<file path="src/rtl/fifo_wr_arbiter.sv">
// fifo_wr_arbiter: round-robin, burst-capable arbiter that shares the single
// write port of the async FIFO among NREQ producers in the write-clock domain.
// A producer is granted for at most MAXBURST words. Every re-arbitration
// passes through IDLE, so there is one dead cycle between consecutive grants.
module fifo_wr_arbiter #(
    parameter int NREQ     = 4,
    parameter int DATASIZE = 8,
    parameter int MAXBURST = 4,
    parameter int IDW      = 2
) (
    input  logic                     wclk,
    input  logic                     wrst_n,
    input  logic [NREQ-1:0]          req_valid,
    input  logic [NREQ*DATASIZE-1:0] req_data,
    output logic [NREQ-1:0]          req_ready,
    input  logic                     wfull,
    output logic                     winc,
    output logic [DATASIZE-1:0]      wdata,
    output logic [IDW-1:0]           grant_id,
    output logic                     busy
);

    localparam int CNTW = $clog2(MAXBURST) + 1;

    // Count value of the final beat of a full-length burst.
    localparam logic [CNTW-1:0] LAST_BEAT = CNTW'(MAXBURST - 1);
    localparam logic [CNTW-1:0] CNT_ONE   = CNTW'(1);
    localparam logic [CNTW-1:0] CNT_ZERO  = CNTW'(0);
    // Pointer starts at the highest index so requester 0 wins first.
    localparam logic [IDW-1:0]  PTR_RST   = IDW'(NREQ - 1);
    localparam logic [IDW-1:0]  GNT_RST   = IDW'(0);

    typedef enum logic [0:0] {
        IDLE  = 1'b0,
        BURST = 1'b1
    } state_t;

    state_t              state_r;
    state_t              state_s;
    logic [IDW-1:0]      grant_r;
    logic [IDW-1:0]      grant_s;
    logic [IDW-1:0]      last_r;
    logic [IDW-1:0]      last_s;
    logic [CNTW-1:0]     count_r;
    logic [CNTW-1:0]     count_s;
    logic                sel_valid_s;
    logic [DATASIZE-1:0] sel_word_s;
    logic                xfer_s;
    logic [DATASIZE-1:0] word_s [NREQ];

    // Round-robin search: first set bit strictly after 'last', wrapping.
    // Callers only use the result when at least one bit of 'valid' is set.
    function automatic logic [IDW-1:0] rr_pick(
        input logic [NREQ-1:0] valid,
        input logic [IDW-1:0]  last
    );
        logic           found;
        logic [IDW-1:0] pick;
        logic [IDW-1:0] idx;
        found = 1'b0;
        pick  = last;
        for (int k = 1; k <= NREQ; k++) begin
            idx = IDW'((int'(last) + k) % NREQ);
            if (!found && valid[idx]) begin
                found = 1'b1;
                pick  = idx;
            end
        end
        return pick;
    endfunction

    // Unpack the flat producer data bus into one word per requester.
    always_comb begin
        for (int i = 0; i < NREQ; i++) begin
            word_s[i] = req_data[i*DATASIZE +: DATASIZE];
        end
    end

    // Mux the valid/data of the currently granted requester.
    always_comb begin
        sel_valid_s = req_valid[grant_r];
        sel_word_s  = word_s[grant_r];
    end

    // A word moves only in BURST, with the granted producer valid and room in the FIFO.
    always_comb begin
        if (state_r == BURST) begin
            xfer_s = sel_valid_s & ~wfull;
        end else begin
            xfer_s = 1'b0;
        end
    end

    // Next-state logic: grant in IDLE, count beats and decide release in BURST.
    always_comb begin
        state_s = state_r;
        grant_s = grant_r;
        last_s  = last_r;
        count_s = count_r;
        case (state_r)
            IDLE: begin
                if (|req_valid) begin
                    grant_s = rr_pick(req_valid, last_r);
                    last_s  = grant_s;
                    count_s = CNT_ZERO;
                    state_s = BURST;
                end else begin
                    state_s = IDLE;
                end
            end
            BURST: begin
                if (wfull) begin
                    // Backpressure: keep the grant and the beat count.
                    state_s = BURST;
                end else if (sel_valid_s) begin
                    if (count_r == LAST_BEAT) begin
                        count_s = CNT_ZERO;
                        state_s = IDLE;
                    end else begin
                        count_s = count_r + CNT_ONE;
                        state_s = BURST;
                    end
                end else begin
                    // Producer ran dry: release early so others can go.
                    count_s = CNT_ZERO;
                    state_s = IDLE;
                end
            end
            default: begin
                state_s = IDLE;
                count_s = CNT_ZERO;
            end
        endcase
    end

    // State, grant, pointer and beat counter registers.
    always_ff @(posedge wclk or negedge wrst_n) begin
        if (!wrst_n) begin
            state_r <= IDLE;
            grant_r <= GNT_RST;
            last_r  <= PTR_RST;
            count_r <= CNT_ZERO;
        end else begin
            state_r <= state_s;
            grant_r <= grant_s;
            last_r  <= last_s;
            count_r <= count_s;
        end
    end

    // Write-port and handshake outputs, decoded from the registered grant.
    always_comb begin
        req_ready = {NREQ{1'b0}};
        busy      = (state_r == BURST);
        winc      = xfer_s;
        grant_id  = grant_r;
        if ((state_r == BURST) && !wfull) begin
            req_ready[grant_r] = 1'b1;
        end else begin
            req_ready = {NREQ{1'b0}};
        end
        if (xfer_s) begin
            wdata = sel_word_s;
        end else begin
            wdata = {DATASIZE{1'b0}};
        end
    end

endmodule

</file>
<file path="config.mk">
export PLATFORM = asap7
export DESIGN_NAME = fifo_wr_arbiter
export DESIGN_NICKNAME = d
export VERILOG_FILES = /design/src/rtl/fifo_wr_arbiter.sv
export SDC_FILE = /design/constraint.sdc
export NUM_CORES = 1
export LEC_CHECK = 0
export BUFFER_PORTS_ARGS = -buffer_cell BUFx2_ASAP7_75t_R
export CAP_MARGIN = 5
export CORE_UTILIZATION = 51
export CORNER = TC
export CTS_CLUSTER_SIZE = 16
export DETAILED_ROUTE_END_ITERATION = 12
export PLACE_DENSITY = 0.95
export SYNTH_ARGS = -nofsm -noshare
export SYNTH_HDL_FRONTEND = slang
export SYNTH_SLANG_ARGS = --single-unit
</file>
<file path="constraint.sdc">
# times in ps, capacitances in fF
create_clock -name wclk -period 410 [get_ports wclk]
set_input_delay 20.5 -clock wclk [delete_from_list [all_inputs] [get_ports wclk]]
set_output_delay 20.5 -clock wclk [all_outputs]
set_load 2 [all_outputs]
</file>
==> flow_metrics.tcl, run 1 <==
set metrics [dict create \
    status "finished clean" \
    drtAntennaViolNets 0 \
    drtPass1Iterations 4 \
    first_iter_violations 41 \
    grt_pass1_wl_microns 554 \
    nFillCells 159 \
    die-area_sq_um 52.4 \
    worst-endpoint-required_ps 390 \
    max_freq_mhz 2670 \
    antenna_cells 0 \
    wl_microns 337 \
    synth_flop_cell "DFFASRHQNx1" \
    holdCritPathClass "primary input to asynchronous set/reset pin" \
    cts_root_buf "BUFx2" \
    yosys_warnings 1 \
    die_x_microns 7.24 \
    peakVddDrop_v 0.00540 \
    cts_buffers 3 \
    numPortBuffers 54 \
    syn_to_final_growth_pct 35.9 \
    clock_path_buffers 2 \
    grt.overflow.total 0 \
    ctsResizeCount 0 \
    setup_viol_count_final 0 \
    worstReg2RegEnd "busy" \
    worstSetupEndpointType "output port" \
    ys_seq_elements 8 \
    fin_crit_sh 0.913 \
    clk_pin_slew_ps 16 \
    multiInputGateArea_sq_um 9.52 \
    ff2ff_setup_slack_ps 104 \
    worst-setup-path-type "flop to output port" \
    htreeDepth 1 \
    die_y_microns 7.24 \
    syn_avg_cell_area_sq_um 0.109 \
    cts.sinks 8 \
    worst_slew_pin_slew_ps 118 \
    drv_cap 0 \
    ys_async_sr_fraction 1.00 \
    synth.distinct_cells 26 \
    cts_tree "done" \
    reg2reg_depth 5 \
    clk_latency_ps 37 \
    placedCellCount 221 \
    power.density_mw_per_mm2 13200 \
    start_kind "flop" \
    drive_gt1_frac 0.559 \
    syn-instance-count 129 \
    path_max_fanout 14 \
    vias 1388 \
    core-area_sq_um 26.6 \
    fin_crit_ps 374 \
    syn_area_sq_um 14.0 \
    tns_ps 0 \
    hpwl_microns 283 \
    viasPerCell 6.14 \
    grt_pass1_vias 1369 \
    r2r_start "grant_id[0]" \
    drv_slew 0 \
    drc 0 \
    wl_per_cell_microns 1.49 \
    seqCellArea_sq_um 3.03 \
    initial_core_util 0.526 \
    track_usage 0.0817 \
    num-nets-final 229 \
    grt_setup_unrepaired "false" \
    power.leakage_uw 0.0148 \
    relSlewSlack 0.631 \
    crit_arrival_ps 354 \
    hold_viol_final 0 \
    grt_max_degree 19 \
    routabilityCongestion 0.500 \
    fp-row-count 19 \
    io_pins 55 \
    skew_ps 2.33 \
    final_cells 226 \
    ys_seq_area_frac 0.217 \
]
metal layers:
layer	global-route usage	up-vias	wire [microns]
M7	0	-	0
M6	0	0	0
M5	0.0556	0	34
M4	0.0301	41	41
M3	0.158	112	161
M2	0.161	682	100
M1	-	553	-
through the flow:
step	utilization	setup slack (ps)	hold slack, ps	area [sq um]	power (uW)
3_3_place_gp	0.702	89.5	21.7	18.7	234
4_1_cts	0.715	37.2	9.87	19.0	252
5_1_grt	0.715	22.4	9.51	19.0	263
3_5_place_dp	0.702	80.8	21.9	18.7	237
2_1_floorplan	-	177	-6.17	14.3	212
6_report	0.715	35.6	9.90	19.0	252
synth_stat cells (3+ instances only):
library cell	number	area (sq um)
AO21x1	22	1.92
AND2x2	18	1.57
INVx1	13	0.569
OR2x2	10	0.875
OA211x2	9	1.05
DFFASRHQNx1	8	3.03
NOR2x1	6	0.525
OR3x1	6	0.525
OA21x2	5	0.510
OR4x1	5	0.510
AND3x1	3	0.262
BUFx2	3	0.219
BUFx3	3	0.262
OAI21x1	3	0.350
worst max path at each step:
stage                            from   endpoint  slack [ps]  cells after the start
final                     grant_id[0]   wdata[3]          36                      6
after global routing      grant_id[0]   wdata[3]          22                      6
after CTS                 grant_id[0]   wdata[3]          37                      6
after detailed placement  grant_id[0]   wdata[2]          81                      6
after global placement    grant_id[0]   wdata[6]          89                      6
after floorplan             last_r[1]  last_r[0]         177                      5
area by class of cell:
cell class | count | share of cell area
Multi-Input combinational cell | 98 | 0.500
Timing Repair Buffer | 57 | 0.219
Sequential cell | 8 | 0.159
Tap cell | 38 | 0.0582
Inverter | 14 | 0.0330
Tie cell | 8 | 0.0184
Clock buffer | 3 | 0.0115
cell families after synthesis:
group	Yosys count	synth area share
simple gates	53	0.345
flops	8	0.217
compound gates	43	0.310
other cells	1	0.00313
xor+xnor	2	0.0250
buf+inv	22	0.100
sequential cells by signal, summed over array words and instances, names as in the netlist:
signal,count
count_r,3
last_r,2
busy,1
grant_id,2
where the power goes:
part	switching [uW]	leakage, uW	internal (uW)	total (uW)
clock	7.57	0.000205	7.48	15.0
sequential	22.6	0.00135	35.2	57.8
combinational	81.0	0.0132	97.7	179
cell usage in the layout, fill, tap and decap left out:
master	instances
AND4x1	2
AO21x1	22
XNOR2x1	2
AOI21x1	1
AO21x2	1
INVx1	13
AND2x2	18
OAI21x1	3
INVx2	1
OR4x1	5
BUFx3	1
OA211x2	9
AND3x1	3
OA21x2	5
TIEHIx1	8
BUFx2	59
OR3x1	6
OR2x2	10
NOR2x2	1
AO221x1	1
DFFASRHQNx1	8
AND5x1	1
AOI22x1	1
NOR2x1	6
NAND2x1	1
timing repair:
item	in CTS	in global routing
endpoints found under the hold margin	8	0
setup buffers	0	0
hold buffers	2	0
worst max-delay path, cell delays in order (launching register included):
cell	delay, ps
DFFASRHQNx1	96
INVx1	53
OA211x2	58
AO21x2	33
NOR2x2	22
OA211x2	30
BUFx2	22
(Power assumes the default switching activity.)
==> run 2, diff against run 1 <==
--- a/config.mk
+++ b/config.mk
@@ -5,6 +5,7 @@
 export SDC_FILE = /design/constraint.sdc
 export NUM_CORES = 1
 export LEC_CHECK = 0
+export ABC_AREA = 1
 export BUFFER_PORTS_ARGS = -buffer_cell BUFx2_ASAP7_75t_R
 export CAP_MARGIN = 5
 export CORE_UTILIZATION = 51
==> run 2 against run 1 <==
Against the previous run: cell count down 3.5%; utilization up 2.4 points; sequential power is 3% lower; combinational power rose by 34%; highest routed layer unchanged.
==> flow_metrics.tcl, run 2 <==
set metrics [dict create \
    worstSetupEndpointType "output port" \
    ys_seq_area_frac 0.209 \
    holdCritPathClass "primary input to asynchronous set/reset pin" \
    ys_async_sr_fraction 1.00 \
    place_area_sq_um 19.7 \
    synth_area_leaders "DFFASRHQNx1 21%, NOR2x1 11%, AOI221x1 11%" \
    track_usage 0.0853 \
    cts.sinks 8 \
    clk_pin_slew_ps 16 \
    tns_ps 0 \
    relSlewSlack 0.634 \
    status "finished clean" \
    crit_top_cell "NOR2x1" \
    routabilityCongestion 0.519 \
    start_kind "flop" \
    wl_per_cell_microns 1.64 \
    yosys_warnings 1 \
    yosys-top-cells-count "19 x NOR2x1, 12 x INVx1, 11 x OAI21x1, 10 x AO22x1, 10 x NAND2x1" \
    cp_top_family "simple AND/OR/NAND/NOR gates" \
    final_common_cell "BUFx2" \
    num-nets-final 221 \
    worst_slew_pin_slew_ps 117 \
    yosysTopAreaCellShare 0.209 \
    cts_tree "done" \
    grt_max_degree 11 \
    skew_ps 2.88 \
    synth.distinct_cells 23 \
    numPortBuffers 54 \
    syn_area_sq_um 14.5 \
    crit_chain "INVx4 -> NOR2x1 -> AO22x1 -> OA21x2 -> NAND2x2 -> NOR2x1 -> BUFx2" \
    antenna_cells 0 \
    die_x_microns 7.33 \
    worst-endpoint-required_ps 390 \
    power.density_mw_per_mm2 15400 \
    clock_path_buffers 2 \
    slowest_delay_ps 82 \
    hold_slack_ps 9.49 \
    grt.overflow.total 0 \
    syn-instance-count 115 \
    wl_m2_microns 119 \
    yosysMostFrequentCell "NOR2x1" \
    hpwl_microns 319 \
    setup_viol_count_final 0 \
    syn_to_final_growth_pct 38.4 \
    wl_microns 358 \
    yosysTopAreaCell "DFFASRHQNx1" \
    ys_seq_elements 8 \
    drv_slew 0 \
    die_y_microns 7.33 \
    power.leakage_uw 0.0133 \
    grt_pass1_wl_microns 579 \
    highest_layer "M5" \
    fp-row-count 19 \
    max_freq_mhz 2900 \
    first_iter_violations 25 \
    core-area_sq_um 27.1 \
    cts_root_buf "BUFx2" \
    clk_latency_ps 38 \
    regMostFlops "count_r" \
    syn_avg_cell_area_sq_um 0.126 \
    wl_m3_microns 166 \
    drtPass1Iterations 2 \
    drv_cap 0 \
    synth_flop_cell "DFFASRHQNx1" \
    peakVddDrop_v 0.00692 \
    worst-setup-path-type "flop to output port" \
    hold_viol_final 0 \
    stdcell_area_sq_um 20.1 \
    cts_buffers 3 \
    initial_core_util 0.534 \
    die-area_sq_um 53.7 \
    fin_crit_ps 345 \
    path_max_fanout 10 \
    viasPerCell 5.87 \
    grt_setup_unrepaired "false" \
    largest_register_ffs 3 \
    htreeDepth 1 \
    drive_gt1_frac 0.433 \
    ctsResizeCount 0 \
    io_pins 55 \
    dr_wl_m4_microns 61 \
    final_cell_mix "59 x BUFx2, 19 x NOR2x1, 12 x INVx1" \
    grt_pass1_vias 1257 \
    vias 1279 \
    critPathSlowestCell "DFFASRHQNx1" \
    fin_crit_sh 0.840 \
    nFillCells 127 \
    crit_arrival_ps 324 \
    drc 0 \
    critPathBufInv 2 \
    drtAntennaViolNets 0 \
]
-- run 2: changes by cell type in the layout (fill, tap and decap cells not counted), moves of 4 or more --
cell,previous run,this run
AND2x2,18,9
AO21x1,22,2
AO22x1,0,10
AOI21x1,1,7
AOI221x1,0,8
NAND2x1,1,10
NAND2x2,0,4
NOR2x1,6,19
OA211x2,9,0
OA21x2,5,1
OAI21x1,3,11
OR2x2,10,0
OR3x1,6,0
OR4x1,5,1
-- run 2: report_power, final --
part	total, uW	switching, uW	internal (uW)
logic	239	149	89.9
clock network	14.8	7.31	7.46
registers	56.2	19.2	37.0
total	310	175	134
-- run 2: layer usage --
layer,vias up,global-route usage
M1,524,-
M2,641,0.180
M3,101,0.176
M4,13,0.0322
M5,0,0.0280
M6,0,0
M7,-,0
-- run 2: logic make-up (layout without fill, tap and decap cells) --
family / after synthesis / after routing / share of synthesized area
and+or+nand+nor: 47 / 47 / 0.316
AOI/OAI and AO/OA: 41 / 41 / 0.387
buffers and inverters: 17 / 75 / 0.0734
DFF: 8 / 8 / 0.209
other: 1 / 8 / 0.00302
xor gates and xnor gates: 1 / 1 / 0.0111
-- run 2: worst paths after layout --
kind | startpoint | depth (start not counted) | slack, ps | to
setup / recovery | grant_id[1] | 7 | 65 | wdata[6]
hold / removal | wrst_n | 3 | 9 | grant_id[1]
setup reg to reg | last_r[0] | 8 | 109 | last_r[0]
hold reg to reg | count_r[2] | 1 | 55 | count_r[2]
max in group asynchronous | wrst_n | 3 | 370 | last_r[0]
min in group wclk | wfull | 3 | 22 | busy
-- run 2: tightest hold or removal path, cell delays in order --
cell and delay [ps]:
BUFx2 13, BUFx2 16, BUFx2 28
-- run 2: cell type report --
cell class / instances / area (sq um) / area share
timing repair buffer: 56 / 4.08 / 0.203
sequential: 8 / 3.03 / 0.151
inverter: 16 / 0.919 / 0.0458
clock buffer: 3 / 0.219 / 0.0109
tie: 8 / 0.350 / 0.0174
multi-input combinational: 89 / 10.4 / 0.516
tap: 38 / 1.11 / 0.0552
-- run 2: timing repair --
action,in CTS,in global routing
setup endpoints to repair,0,0
setup buffers,0,0
endpoints found under the hold margin,8,0
hold buffers,2,0
-- run 2: per-stage QoR --
step                cells  utilization  power, uW  setup slack (ps)
finish                218        0.739        310              65.5
global route          218        0.739        323              50.4
CTS                   218        0.739        311              64.3
detailed placement    213        0.726        295               107
global placement      213        0.726        290               109
floorplan             122            -        256               141
==> run 3, diff against run 2 <==
--- a/config.mk
+++ b/config.mk
@@ -8,11 +8,11 @@
 export ABC_AREA = 1
 export BUFFER_PORTS_ARGS = -buffer_cell BUFx2_ASAP7_75t_R
 export CAP_MARGIN = 5
-export CORE_UTILIZATION = 51
+export CORE_UTILIZATION = 48
 export CORNER = TC
 export CTS_CLUSTER_SIZE = 16
 export DETAILED_ROUTE_END_ITERATION = 12
-export PLACE_DENSITY = 0.95
+export PLACE_DENSITY = 0.92
 export SYNTH_ARGS = -nofsm -noshare
 export SYNTH_HDL_FRONTEND = slang
 export SYNTH_SLANG_ARGS = --single-unit
==> constraint.sdc (replaced) <==
# times in ps, capacitances in fF
create_clock -name wclk -period 340 [get_ports wclk]
set_input_delay 17 -clock wclk [delete_from_list [all_inputs] [get_ports wclk]]
set_output_delay 17 -clock wclk [all_outputs]
set_load 2 [all_outputs]
==> run 3 against run 2 <==
Against the previous run: register-to-register slack worse by 61 ps; critical endpoint is now wdata[0]; first-iteration DRC count shrank 56%; cell count is 2.3% higher; power grew 23%; clock power rose by 19%; count of clock-buffer cells in the layout unchanged; flip-flop and latch count did not move; sequential share of layout area fell by 0.24 points; wire length is 0.56% lower; global-route usage shrank 0.24 points; critical path depth shrank 1; combinational power increased by 24%.
==> flow_metrics.tcl, run 3 (synthesis results as in run 2) <==
set metrics [dict create \
    fin_crit_ps 328 \
    critPathBufInv 1 \
    holdCritPathClass "primary input to asynchronous set/reset pin" \
    cts_setup_buffers 0 \
    seqCellArea_sq_um 3.03 \
    cts_buffers 3 \
    drv_cap 0 \
    power.density_mw_per_mm2 18700 \
    io_pins 55 \
    antenna_cells 0 \
    die_x_microns 7.49 \
    multiInputGateArea_sq_um 10.4 \
    grt_max_degree 11 \
    largest_register_ffs 3 \
    vias 1298 \
    r2r_start "last_r[0]" \
    wl_per_cell_microns 1.60 \
    m3_usage 0.168 \
    track_usage 0.0828 \
    ctsResizeCount 0 \
    grt_use_m4 0.0305 \
    crit_chain "AND2x2 -> AO22x1 -> OA21x2 -> NAND2x2 -> NOR2x1 -> BUFx2" \
    power.leakage_uw 0.0137 \
    clk_latency_ps 37 \
    peakVddDrop_v 0.00877 \
    cts_root_buf "BUFx2" \
    wl_microns 356 \
    critPathSlowestCell "DFFASRHQNx1" \
    crit_arrival_ps 311 \
    htreeDepth 1 \
    worstSetupEndpointType "output port" \
    path_max_fanout 10 \
    grtUsagem2 0.168 \
    pre_cts_slack_ps 45.5 \
    num-nets-final 224 \
    die_y_microns 7.49 \
    cts_tree "done" \
    drtPass1Iterations 2 \
    status "finished clean" \
    tns_ps 0 \
    routabilityCongestion 0.482 \
    fin_crit_sh 0.964 \
    critPathLaunch "grant_id[1]" \
    clock_path_buffers 2 \
    core-area_sq_um 29.5 \
    grt_setup_unrepaired "false" \
    fp-row-count 20 \
    worst-endpoint-required_ps 323 \
    slowest_delay_ps 81 \
    worst_slew_pin_slew_ps 103 \
    drtAntennaViolNets 0 \
    setup_viol_count_final 0 \
    grt_pass1_wl_microns 616 \
    initial_core_util 0.492 \
    hold_buffers 2 \
    die-area_sq_um 56.2 \
    syn_to_final_growth_pct 40.6 \
    max_freq_mhz 3050 \
    cts.sinks 8 \
    first_iter_violations 11 \
    grt.overflow.total 0 \
    numPortBuffers 54 \
    top_usage_layer "M2" \
    start_kind "flop" \
    hold_viol_final 0 \
    relSlewSlack 0.677 \
    grt_pass1_vias 1339 \
    drc 0 \
    hpwl_microns 315 \
    worst-setup-path-type "flop to output port" \
    final_common_cell "BUFx2" \
    regMostFlops "count_r" \
    skew_ps 1.98 \
    drv_slew 0 \
    timing.final.ws_setup_ps 12.3 \
    nFillCells 159 \
    cp_top_family "simple AND/OR/NAND/NOR gates" \
    clk_pin_slew_ps 15 \
    drive_gt1_frac 0.443 \
    viasPerCell 5.82 \
    final_cell_mix "59 x BUFx2, 19 x NOR2x1, 12 x INVx1" \
]
## run 3: stage by stage
step | area (sq um) | util | instances | total power (uW) | hold slack (ps)
after floorplan | 14.8 | - | 122 | 309 | -9.67
after global placement | 20.0 | 0.680 | 218 | 357 | 17.2
after detailed placement | 20.0 | 0.680 | 218 | 364 | 17.5
after CTS | 20.4 | 0.692 | 223 | 383 | 8.29
after global routing | 20.4 | 0.692 | 223 | 399 | 6.99
final | 20.4 | 0.692 | 223 | 380 | 8.16
## run 3: final timing paths
path / end / slack [ps] / depth (start not counted)
worst max-delay path: wdata[0] / 12 / 6
worst min-delay path: busy / 8 / 3
worst max register to register: last_r[0] / 48 / 8
worst min register to register: count_r[2] / 56 / 1
max in group asynchronous: last_r[1] / 300 / 3
min in group wclk: busy / 15 / 3
## run 3: report_power, final
group / switching (uW) / internal, uW / total (uW)
registers: 21.6 / 44.6 / 66.2
logic: 182 / 115 / 297
clock network: 8.59 / 9.00 / 17.6
total: 212 / 168 / 380
## run 3: area by class of cell
class / instances / area share
clock buffers: 3 / 0.0107
multi-input cells: 89 / 0.508
flip-flops and latches: 8 / 0.149
well taps: 40 / 0.0572
inverters: 16 / 0.0451
tie cells: 8 / 0.0172
repair buffers: 59 / 0.213
## run 3: worst reg2reg max path, delay by kind of cell (launching register included)
family / cells / stage delay, ps
AND/OR/NAND/NOR: 3 / 74
flip-flops: 1 / 100
buffers and inverters: 2 / 38
AO/OA/AOI/OAI: 3 / 63
## run 3: metal layers
metal  share of wire  wire length (microns)
M7                 0                      0
M6                 0                      0
M5             0.062                     22
M4              0.15                     54
M3              0.47                    167
M2              0.31                    112
